### config.mk
export PLATFORM = ihp-sg13g2
export DESIGN_NAME = lfsr_deser
export DESIGN_NICKNAME = d
export VERILOG_FILES = /design/src/rtl/lfsr_deser.sv
export SDC_FILE = /design/constraint.sdc
export NUM_CORES = 1
export LEC_CHECK = 0
export ABC_CLOCK_PERIOD_IN_PS = 1050
export BUFFER_PORTS_ARGS = -buffer_cell sg13g2_buf_1
export CORE_MARGIN = 24
export CORE_UTILIZATION = 40
export CTS_CLUSTER_DIAMETER = 40
export CTS_CLUSTER_SIZE = 6
export DETAILED_ROUTE_END_ITERATION = 10
export PLACE_DENSITY = 0.6
export SLEW_MARGIN = 5
export SYNTH_ARGS = -nofsm -noshare
export SYNTH_HDL_FRONTEND = slang
export SYNTH_SLANG_ARGS = --single-unit
export TNS_END_PERCENT = 50
### constraint.sdc
create_clock -name CLK -period 1.05 [get_ports CLK]
set_input_delay 0 -clock CLK [delete_from_list [all_inputs] [get_ports CLK]]
set_output_delay 0 -clock CLK [all_outputs]
set_load 0.05 [all_outputs]
### src/rtl/lfsr_deser.sv
// lfsr_deser: assembles LSB-first serial words with gap detection; LFSR_DESER_EXPECT_CHECK_EN adds an expected-word compare
module lfsr_deser #(
  parameter int WIDTH   = 4,
  parameter int GAP_MAX = 2,
  parameter int CNT_W   = 8
) (
  input  logic             CLK,
  input  logic             RST,
  input  logic             ser_in,
  input  logic             ser_valid,
`ifdef LFSR_DESER_EXPECT_CHECK_EN
  input  logic [WIDTH-1:0] exp_word,
  output logic             mismatch,
`endif
  output logic [WIDTH-1:0] par_out,
  output logic             par_valid,
  output logic             frame_err,
  output logic             busy,
  output logic [CNT_W-1:0] word_cnt,
  output logic [CNT_W-1:0] err_cnt
);
  localparam int BW = $clog2(WIDTH + 1);
  localparam int GW = $clog2(GAP_MAX + 2);
  typedef enum logic {IDLE, COLLECT} state_t;
  state_t state, state_n;
  logic [WIDTH-1:0] shreg, shreg_n, word;
  logic [BW-1:0] bit_cnt, bit_n;
  logic [GW-1:0] gap_cnt, gap_n;
  logic done, abort;
  assign word = {ser_in, shreg[WIDTH-1:1]};
  assign busy = (state == COLLECT);
  always_comb begin
    state_n = state;
    shreg_n = shreg;
    bit_n   = bit_cnt;
    gap_n   = gap_cnt;
    done    = 1'b0;
    abort   = 1'b0;
    if (ser_valid) begin
      shreg_n = word;
      gap_n   = '0;
      if (state == IDLE) begin
        bit_n   = BW'(1);
        state_n = COLLECT;
      end else if (bit_cnt == BW'(WIDTH - 1)) begin
        done    = 1'b1;
        bit_n   = '0;
        state_n = IDLE;
      end else
        bit_n = bit_cnt + BW'(1);
    end else if (state == COLLECT) begin
      // a gap one longer than GAP_MAX breaks the frame
      if (gap_cnt == GW'(GAP_MAX)) begin
        abort   = 1'b1;
        state_n = IDLE;
        bit_n   = '0;
        gap_n   = '0;
        shreg_n = '0;
      end else
        gap_n = gap_cnt + GW'(1);
    end
  end
  always_ff @(posedge CLK) begin
    if (RST) begin
      state     <= IDLE;
      shreg     <= '0;
      bit_cnt   <= '0;
      gap_cnt   <= '0;
      par_out   <= '0;
      par_valid <= 1'b0;
      frame_err <= 1'b0;
      word_cnt  <= '0;
      err_cnt   <= '0;
    end else begin
      state     <= state_n;
      shreg     <= shreg_n;
      bit_cnt   <= bit_n;
      gap_cnt   <= gap_n;
      par_out   <= done ? word : par_out;
      par_valid <= done;
      frame_err <= abort;
      word_cnt  <= word_cnt + CNT_W'(done && word_cnt != '1);
      err_cnt   <= err_cnt + CNT_W'(abort && err_cnt != '1);
    end
  end
`ifdef LFSR_DESER_EXPECT_CHECK_EN
  always_ff @(posedge CLK)
    mismatch <= RST ? 1'b0 : (done && word != exp_word);
`endif
endmodule

==> results.py, run 1 <==
metrics = {
    "outcome": {
        "run_status": "finished clean",
    },
    "synthesis": {
        "netlist.area_leader.share_pct": 57.22,
        "yosys-mux-area-fraction_pct": 1.367,
        "synth_seq_cells": 31,
        "synth-compound-area-share_pct": 8.059,
        "syn_area_sq_um": 2654,
        "yosys_most_used_dff": "dfrbpq_1",
        "synth-simple-area-share_pct": 29.67,
        "yosys_warning_count": 1,
        "synth.yosys.seq_area_share_pct": 57.22,
        "synth_cell_type_count": 27,
        "largest_family_of_logic_cells_by_synthesized_area": "simple AND/OR/NAND/NOR gates",
        "synth_xor_area_share_pct": 1.094,
        "yosysTopAreaCell": "dfrbpq_1",
        "synthTopCellsByArea": "dfrbpq_1 57%, a21oi_1 5.5%, nor2_1 4.9%",
        "syn_inst": 152,
        "synth.avg_cell_area_sq_um": 17.46,
    },
    "die": {
        "well_tap_count": 0,
        "die_w_um": 129.5,
        "die_outline_area_sq_um": 16760,
        "rows": 20,
        "floorplan.initialDensity_pct": 43.28,
        "die_h_um": 129.5,
        "ioPinCount": 27,
        "floorplan.core_area_sq_um": 6133,
    },
    "routing": {
        "drc": 0,
        "antenna_left": 0,
        "total_detailed_routing_wirelength_um": 4512,
        "drt_iter0_drc": 53,
        "via_per_inst": 5.217,
        "drt-pass1-iter-count": 4,
        "wl_metal2_um": 2455,
        "wire_per_inst_um": 19.20,
        "metal3_routed_length_um": 1989,
        "via_count": 1226,
        "wl_metal4_um": 67,
    },
    "critical_path": {
        "number_of_logic_stages_on_the_critical_path_including_buffering": 5,
        "r2r_cells": 5,
        "timing.rr.start": "gap_cnt[1]$_SDFFE_PP0P_",
        "cp_cell_sequence": "nand3b_1, buf_2, nand2b_1, nor2_1, mux2_1",
        "timing.reg2reg.setup_slack_ns": 0.08,
        "worst_setup_path_startpoint": "gap_cnt[1]$_SDFFE_PP0P_",
        "critPathMaxFanout": 7,
        "regToRegEndpoint": "err_cnt[1]$_SDFF_PP0_",
        "cp-start-kind": "flip-flop",
        "path_class": "flip-flop to flip-flop",
        "critical-path-slowest-cell": "dfrbpq_1",
        "worst_setup_path_end_kind": "flip-flop",
        "cp-endpoint": "err_cnt[1]$_SDFF_PP0_",
        "worst_ep_arrival_time_ns": 1.07,
        "crit_family": "simple AND/OR/NAND/NOR gates",
        "worst-endpoint-required_ns": 1.15,
        "worstPathBufferInverterCount": 1,
        "worst_path_largest_cell_delay_ns": 0.21,
    },
    "timing": {
        "report.final.slew_viol_count": 0,
        "drv_fanout": 0,
        "finalSetupViolCount": 0,
        "layout_worst_path_cycle_share_pct": 92.34,
        "setup_total_negative_slack_ns": 0,
        "slew_headroom_pct": 90.68,
        "fin_worst_skew_ns": 0.002985,
        "achievable-frequency_mhz": 1031,
        "max_slew.worst_pin.slew_ns": 0.2338,
        "timing.final.hold_violations": 0,
        "timing.final.crit_period_ns": 0.9695,
    },
    "global_route": {
        "grt_remaining_overflow": 0,
        "number_of_global_route_vias_before_repair": 1282,
        "grt_total_usage_pct": 4.176,
        "metal2_usage_pct": 10.16,
        "gr-usage-metal3_pct": 6.911,
        "grt_util_metal4_pct": 0,
        "grt.busiest_layer": "Metal2",
        "antenna_violations_before_repair": 0,
        "grt_first_pass_wirelength_um": 7509,
        "grt_start_max_net_pins": 9,
    },
    "place": {
        "dpl.hpwl_um": 3407,
        "weighted_congestion_reported_at_the_end_of_routability_driven_placement": 0.4626,
        "placement.io_buffers": 26,
    },
    "power": {
        "pwr-share-clk_pct": 28.3,
        "ir_drop_v": 0.01995,
        "p_leak_nw": 180.8,
        "seq_power_share_pct": 68.7,
        "power_density_nw_per_um2": 698.5,
        "internal_power_w": 0.002013,
        "finalPower_w": 0.002355,
        "switching_power_w": 0.0003414,
        "power.share.switching_pct": 14.50,
        "power_frac_comb_pct": 3.0,
    },
    "cells_and_area": {
        "drive_above_1_share_pct": 11.49,
        "layout_common_cells": "43 x buf_1, 31 x tiehi, 24 x dfrbpq_1",
        "finish.net_count": 234,
        "layout.cells.most_common": "buf_1",
        "insertedDiodeCount": 0,
        "filler_cell_count": 363,
        "syn_to_final_growth_pct": 27.00,
    },
    "flow_run": {
        "drv_cap": 0,
    },
    "cts": {
        "ctsRootBufferMaster": "buf_4",
        "tritoncts.num_buffers": 9,
        "tritoncts": "built",
        "clkSinkCount": 31,
        "insertion_delay_ns": 0.22,
        "cts_htree_levels": 3,
        "clk_pin_slew_worst_paths_ns": 0.04,
        "cts_max_path_buffers": 2,
    },
    "worst_hold_path": {
        "holdCritPathClass": "input pin to flip-flop",
        "hold-path-cell-count": 2,
    },
}
[flip-flops by register name (all words and copies together), names as in the netlist]
name       count
err_cnt        8
gap_cnt        2
frame_err      1
par_valid      1
bit_cnt        3
shreg          3
par_out        4
busy           1
word_cnt       8
[how the worst min path moves through the flow]
stage          slack [ns]                       to  startpoint
4_1_cts              0.02  gap_cnt[1]$_SDFFE_PP0P_         RST
3_5_place_dp         0.21  par_out[3]$_SDFFE_PP0P_      ser_in
6_report             0.03  gap_cnt[1]$_SDFFE_PP0P_         RST
5_1_grt              0.03     frame_err$_SDFF_PP0_         RST
3_3_place_gp         0.19  par_out[3]$_SDFFE_PP0P_      ser_in
2_1_floorplan        0.11  par_out[3]$_SDFFE_PP0P_      ser_in
[power groups by stage]
stage                     sequential (W)  clock [W]  combinational (W)
final                            0.00162   0.000666          0.0000716
after detailed placement         0.00164          0          0.0000676
after floorplan                  0.00164          0          0.0000408
after global placement           0.00163          0          0.0000665
after global routing             0.00162   0.000762          0.0000819
after CTS                        0.00162   0.000696          0.0000706
[area by class of cell]
type | instances | area (sq um) | area share, %
clock inverter | 1 | 5.443 | 0.1615
multi-input combinational | 111 | 1078 | 31.97
sequential | 31 | 1531 | 45.43
tie | 31 | 225.0 | 6.674
inverter | 3 | 16.33 | 0.4844
timing repair buffer | 43 | 341.1 | 10.12
clock buffer | 15 | 174.2 | 5.167
[worst register-to-register path: cells and delay by family, from the launching register on]
| kind | cells | stage delay [ns] |
|---|---|---|
| and+or+nand+nor | 3 | 0.33 |
| DFF | 1 | 0.21 |
| muxes | 1 | 0.19 |
| buffers and inverters | 1 | 0.13 |
[repair_timing]
item	in CTS	in global routing
setup buffers	0	3
endpoints found under the setup margin	0	11
hold endpoints to repair	2	0
hold buffers	1	0
resized for setup	0	1
[stage by stage]
stage | hold slack, ns | setup slack, ns | util (%) | instances | cell area (sq um)
floorplan | 0.1058 | -0.004285 | - | 182 | 2896
global placement | 0.1861 | 0.09288 | 51.18 | 215 | 3139
detailed placement | 0.2060 | 0.07693 | 51.18 | 215 | 3139
CTS | 0.02044 | 0.06232 | 54.38 | 232 | 3335
global route | 0.03290 | -0.006128 | 54.97 | 235 | 3371
finish | 0.03348 | 0.08047 | 54.97 | 235 | 3371
[per-layer routing]
layer   part of all wire, %  vias up
Metal1                    -      682
Metal5                    0        -
Metal3                   44       14
Metal4                  1.5        0
Metal2                   54      530
[synth_stat cells, drive strengths merged (3+ instances only)]
cell type,n
nor4,4
nor3,13
nor2b,10
dfrbpq,31
nand3,3
and2,3
nand4,5
nand2b,6
inv,3
a22oi,5
nand2,15
and3,3
nor2,19
a21oi,16
buf,6
[kinds of logic after synthesis]
| family | Yosys count |
|---|---|
| flops | 31 |
| buf+inv | 9 |
| compound gates | 22 |
| xor+xnor | 2 |
| other cells | 1 |
| simple gates | 85 |
| mux | 2 |
(Power assumes the default switching activity.)
==> inputs of run 2 (changes only) <==
--- a/config.mk
+++ b/config.mk
@@ -8,11 +8,11 @@
 export ABC_CLOCK_PERIOD_IN_PS = 1050
 export BUFFER_PORTS_ARGS = -buffer_cell sg13g2_buf_1
 export CORE_MARGIN = 24
-export CORE_UTILIZATION = 40
+export CORE_UTILIZATION = 50
 export CTS_CLUSTER_DIAMETER = 40
 export CTS_CLUSTER_SIZE = 6
 export DETAILED_ROUTE_END_ITERATION = 10
-export PLACE_DENSITY = 0.6
+export PLACE_DENSITY = 0.73
 export SLEW_MARGIN = 5
 export SYNTH_ARGS = -nofsm -noshare
 export SYNTH_HDL_FRONTEND = slang
==> results.py, run 2 (synthesis gave the netlist of run 1 again) <==
metrics = {
    "cells_and_area": {
        "ff_latch_area_sq_um": 1533,
        "stdcell_area_sq_um": 3340,
        "multi_input_comb_area_sq_um": 1081,
        "syn_to_final_growth_pct": 25.84,
        "filler_cell_count": 251,
        "layout_common_cells": "42 x buf_1, 31 x tiehi, 23 x dfrbpq_1",
        "layout.cells.most_common": "buf_1",
        "top_regs": "err_cnt (8), word_cnt (8), par_out (4)",
        "finish.net_count": 232,
        "drive_above_1_share_pct": 11.64,
        "insertedDiodeCount": 0,
    },
    "critical_path": {
        "worst_ep_arrival_time_ns": 1.08,
        "critPathMaxFanout": 7,
        "worst-endpoint-required_ns": 1.15,
        "regToRegEndpoint": "word_cnt[6]$_SDFF_PP0_",
        "timing.reg2reg.setup_slack_ns": 0.07,
        "timing.rr.start": "busy$_SDFF_PP0_",
        "cp-start-kind": "flip-flop",
        "path_class": "flip-flop to flip-flop",
        "r2r_cells": 5,
        "worst_setup_path_end_kind": "flip-flop",
    },
    "routing": {
        "total_detailed_routing_wirelength_um": 4522,
        "antenna_left": 0,
        "drc": 0,
        "drt-pass1-iter-count": 4,
        "wire_per_inst_um": 19.49,
        "drt_iter0_drc": 182,
        "via_per_inst": 5.241,
        "via_count": 1216,
    },
    "global_route": {
        "grt_start_max_net_pins": 9,
        "grt_first_pass_wirelength_um": 7336,
        "number_of_global_route_vias_before_repair": 1247,
        "grt_remaining_overflow": 0,
        "antenna_violations_before_repair": 0,
        "grt_total_usage_pct": 4.695,
    },
    "flow_run": {
        "drv_cap": 0,
    },
    "cts": {
        "tritoncts.num_buffers": 9,
        "tritoncts": "built",
        "ctsRootBufferMaster": "buf_4",
        "cts_max_path_buffers": 2,
        "clk_pin_slew_worst_paths_ns": 0.04,
        "clkSinkCount": 31,
        "insertion_delay_ns": 0.22,
        "cts_htree_levels": 3,
    },
    "worst_hold_path": {
        "hold-path-cell-count": 2,
        "holdCritPathClass": "input pin to flip-flop",
        "timing.hold.worst_endpoint": "gap_cnt[1]$_SDFFE_PP0P_",
        "hp-start": "RST",
    },
    "place": {
        "placement.io_buffers": 26,
        "weighted_congestion_reported_at_the_end_of_routability_driven_placement": 0.4635,
        "dpl.hpwl_um": 3464,
        "placed_area_sq_um": 3130,
    },
    "power": {
        "power_frac_comb_pct": 3.0,
        "switching_power_w": 0.0003369,
        "ir_drop_v": 0.004008,
        "internal_power_w": 0.002003,
        "finalPower_w": 0.002340,
        "p_leak_nw": 113.0,
        "seq_power_share_pct": 69.2,
        "power.share.switching_pct": 14.40,
        "pwr-share-clk_pct": 27.8,
        "power_density_nw_per_um2": 700.4,
    },
    "timing": {
        "finalSetupViolCount": 0,
        "layout_worst_path_cycle_share_pct": 93.67,
        "drv_fanout": 0,
        "timing.final.hold_violations": 0,
        "report.final.slew_viol_count": 0,
        "achievable-frequency_mhz": 1017,
        "max_slew.worst_pin.slew_ns": 0.2304,
        "slew_headroom_pct": 90.81,
        "timing.final.crit_period_ns": 0.9835,
        "setup_repair_after_global_routing_missed_its_margin": "yes",
        "fin_worst_skew_ns": 0.005818,
    },
    "die": {
        "floorplan.core_area_sq_um": 4932,
        "die_h_um": 120.9,
        "die_outline_area_sq_um": 14610,
        "ioPinCount": 27,
        "well_tap_count": 0,
        "die_w_um": 120.9,
        "rows": 18,
        "floorplan.initialDensity_pct": 53.83,
    },
    "outcome": {
        "run_status": "finished clean",
    },
}
## run 2: metrics by stage
step	hold WS [ns]	setup TNS, ns	instances	worst slack [ns]	utilization, %
finish	0.01933	0	232	0.06646	67.73
global route	0.01532	-0.005019	232	-0.005019	67.73
CTS	0.004964	0	230	0.05126	67.29
detailed placement	0.1848	0	214	0.06676	63.47
global placement	0.1859	0	214	0.07780	63.47
floorplan	0.1058	-0.004285	182	-0.004285	-
## run 2: critical path, cell delays in order, from the launching register on
cell	delay [ns]
dfrbpq_2	0.22
nand4_1	0.09
buf_2	0.14
nor4_2	0.16
mux2_1	0.18
nor2b_2	0.08
## run 2: layer usage
metal,vias to the layer above,routed length (um),share of wire [%],GRT usage [%]
Metal3,14,1852,41,6.872
Metal5,-,0,0,0
Metal1,681,-,-,-
Metal2,521,2617,58,12.57
Metal4,0,52,1.1,0.03265
## run 2: power groups by stage
stage	clock network, W	registers, W	logic, W
5_1_grt	0.000725	0.00162	0.0000805
3_3_place_gp	0	0.00164	0.0000635
6_report	0.000650	0.00162	0.0000700
3_5_place_dp	0	0.00164	0.0000657
4_1_cts	0.000666	0.00162	0.0000684
2_1_floorplan	0	0.00164	0.0000408
## run 2: worst max path at each step
stage	start	end	slack [ns]	cells past startpoint
floorplan	err_cnt[3]$_SDFF_PP0_	err_cnt[5]$_SDFF_PP0_	-0.004	4
global placement	bit_cnt[0]$_SDFFE_PP0P_	word_cnt[6]$_SDFF_PP0_	0.08	5
detailed placement	bit_cnt[0]$_SDFFE_PP0P_	par_out[1]$_SDFFE_PP0P_	0.07	6
CTS	bit_cnt[0]$_SDFFE_PP0P_	word_cnt[6]$_SDFF_PP0_	0.05	5
global route	busy$_SDFF_PP0_	word_cnt[5]$_SDFF_PP0_	-0.005	5
finish	busy$_SDFF_PP0_	word_cnt[6]$_SDFF_PP0_	0.07	5
## run 2: layout make-up
type / count / share of cell area (%)
inverter: 3 / 0.4889
clock buffer: 14 / 4.997
multi-input combinational: 111 / 32.37
tie: 31 / 6.735
timing repair buffer: 41 / 9.343
clock inverter: 1 / 0.1630
sequential: 31 / 45.90
## run 2: what timing repair did
action	in CTS	in global routing
hold buffers	1	0
setup buffers	0	2
resized for setup	0	3
endpoints found under the hold margin	2	0
endpoints found under the setup margin	0	8
==> inputs of run 3 (changes only) <==
--- a/config.mk
+++ b/config.mk
@@ -12,7 +12,7 @@
 export CTS_CLUSTER_DIAMETER = 40
 export CTS_CLUSTER_SIZE = 6
 export DETAILED_ROUTE_END_ITERATION = 10
-export PLACE_DENSITY = 0.73
+export PLACE_DENSITY = 0.77
 export SLEW_MARGIN = 5
 export SYNTH_ARGS = -nofsm -noshare
 export SYNTH_HDL_FRONTEND = slang
==> results.py, run 3 (synthesis gave the netlist of run 1 again) <==
metrics = {
    "routing": {
        "drt-pass1-iter-count": 4,
        "via_per_inst": 5.415,
        "wire_per_inst_um": 20.07,
        "total_detailed_routing_wirelength_um": 4696,
        "antenna_left": 0,
        "drc": 0,
        "via_count": 1267,
        "drt_iter0_drc": 98,
    },
    "global_route": {
        "gr-usage-metal3_pct": 6.972,
        "grt_remaining_overflow": 0,
        "antenna_violations_before_repair": 0,
        "grt_util_metal4_pct": 0,
        "grt.busiest_layer": "Metal2",
        "grt_start_max_net_pins": 9,
        "metal2_usage_pct": 12.86,
        "grt_first_pass_wirelength_um": 7545,
        "grt_total_usage_pct": 4.780,
        "number_of_global_route_vias_before_repair": 1248,
    },
    "die": {
        "floorplan.core_area_sq_um": 4932,
        "rows": 18,
        "die_h_um": 120.9,
        "well_tap_count": 0,
        "floorplan.initialDensity_pct": 53.83,
        "die_outline_area_sq_um": 14610,
        "ioPinCount": 27,
        "die_w_um": 120.9,
    },
    "timing": {
        "report.final.slew_viol_count": 0,
        "finalSetupViolCount": 0,
        "hold-worst-slack_ns": 0.06300,
        "timing.final.hold_violations": 0,
        "max_slew.worst_pin.slew_ns": 0.2365,
        "fin_worst_skew_ns": 0.007251,
        "drv_fanout": 0,
        "achievable-frequency_mhz": 1011,
        "setup_repair_after_global_routing_missed_its_margin": "yes",
        "slew_headroom_pct": 90.57,
        "timing.final.crit_period_ns": 0.9889,
        "layout_worst_path_cycle_share_pct": 94.18,
    },
    "power": {
        "internal_power_w": 0.002014,
        "power.share.switching_pct": 14.74,
        "switching_power_w": 0.0003482,
        "ir_drop_v": 0.006099,
        "power_frac_comb_pct": 3.2,
        "p_leak_nw": 111.4,
        "pwr-share-clk_pct": 28.4,
        "seq_power_share_pct": 68.5,
        "power_density_nw_per_um2": 701.5,
    },
    "cts": {
        "cts_htree_levels": 3,
        "tritoncts.num_buffers": 9,
        "clkSinkCount": 31,
        "clk_pin_slew_worst_paths_ns": 0.04,
        "cts_max_path_buffers": 2,
        "ctsRootBufferMaster": "buf_4",
        "tritoncts": "built",
        "insertion_delay_ns": 0.22,
    },
    "cells_and_area": {
        "layout.cells.most_common": "buf_1",
        "drive_above_1_share_pct": 12.39,
        "filler_cell_count": 248,
        "insertedDiodeCount": 0,
        "stdcell_area_sq_um": 3368,
        "layout_common_cells": "42 x buf_1, 31 x tiehi, 24 x dfrbpq_1",
        "top_regs": "err_cnt (8), word_cnt (8), par_out (4)",
        "finish.net_count": 233,
        "syn_to_final_growth_pct": 26.86,
    },
    "critical_path": {
        "cp-start-kind": "flip-flop",
        "critical-path-slowest-cell": "dfrbpq_1",
        "worst_setup_path_end_kind": "flip-flop",
        "worst_path_largest_cell_delay_ns": 0.22,
        "worst-endpoint-required_ns": 1.15,
        "path_class": "flip-flop to flip-flop",
        "r2r_cells": 5,
        "critPathMaxFanout": 7,
        "worst_ep_arrival_time_ns": 1.08,
        "cp_cell_sequence": "nand3b_1, buf_2, nand2b_1, nor2_2, mux2_1",
    },
    "place": {
        "weighted_congestion_reported_at_the_end_of_routability_driven_placement": 0.4628,
        "placement.io_buffers": 26,
        "dpl.hpwl_um": 3560,
        "placed_area_sq_um": 3148,
    },
    "worst_hold_path": {
        "holdCritPathClass": "input pin to flip-flop",
        "hold-path-cell-count": 3,
    },
    "outcome": {
        "run_status": "finished clean",
    },
    "flow_run": {
        "drv_cap": 0,
    },
}
==> run 3: cell type report <==
| type | instances | area (sq um) | area share [%] |
|---|---|---|---|
| flip-flops and latches | 31 | 1531 | 45.47 |
| multi-input cells | 111 | 1092 | 32.44 |
| repair buffers | 42 | 323.0 | 9.591 |
| tie cells | 31 | 225.0 | 6.681 |
| clock buffers | 15 | 174.2 | 5.172 |
| inverters | 3 | 16.33 | 0.4849 |
| clock inverters | 1 | 5.443 | 0.1616 |
==> run 3: power groups by stage <==
stage               logic [W]  clock network, W  registers (W)
floorplan           0.0000408                 0        0.00164
global placement    0.0000668                 0        0.00163
detailed placement  0.0000695                 0        0.00164
CTS                 0.0000729          0.000685        0.00162
global route        0.0000848          0.000736        0.00162
finish              0.0000747          0.000670        0.00162
==> run 3: per-stage QoR <==
step / util, % / power [W] / setup TNS, ns / cells / setup WS [ns]
after floorplan: - / 0.001681 / -0.004285 / 182 / -0.004285
after global placement: 63.83 / 0.001701 / 0 / 216 / 0.1013
after detailed placement: 63.83 / 0.001705 / 0 / 216 / 0.06437
after CTS: 67.81 / 0.002375 / 0 / 233 / 0.05488
after global routing: 68.29 / 0.002437 / -0.006504 / 234 / -0.006504
final: 68.29 / 0.002362 / 0 / 234 / 0.06114
==> run 3: worst paths after layout <==
| kind | startpoint | end | slack (ns) |
|---|---|---|---|
| setup reg to reg | gap_cnt[1]$_SDFFE_PP0P_ | err_cnt[1]$_SDFF_PP0_ | 0.06 |
| hold / removal | RST | err_cnt[1]$_SDFF_PP0_ | 0.06 |
| hold reg to reg | par_out[1]$_SDFFE_PP0P_ | par_out[1]$_SDFFE_PP0P_ | 0.30 |
| setup / recovery | gap_cnt[1]$_SDFFE_PP0P_ | err_cnt[1]$_SDFF_PP0_ | 0.06 |
==> run 3: repair_timing <==
item | in CTS | in global routing
gates resized for setup | 0 | 2
endpoints found under the hold margin | 2 | 0
setup endpoints to repair | 0 | 5
hold buffers | 1 | 0
setup buffers | 0 | 1
==> run 3: layer usage <==
| metal | vias to the layer above | wire length, um |
|---|---|---|
| Metal5 | - | 0 |
| Metal2 | 558 | 2705 |
| Metal1 | 680 | - |
| Metal4 | 0 | 116 |
| Metal3 | 29 | 1874 |
==> run 3: critical path: cells and delay by family (launching register included) <==
| kind | cells | cell delay (ns) |
|---|---|---|
| and+or+nand+nor | 3 | 0.34 |
| DFF | 1 | 0.22 |
| muxes | 1 | 0.17 |
| buffers and inverters | 1 | 0.12 |
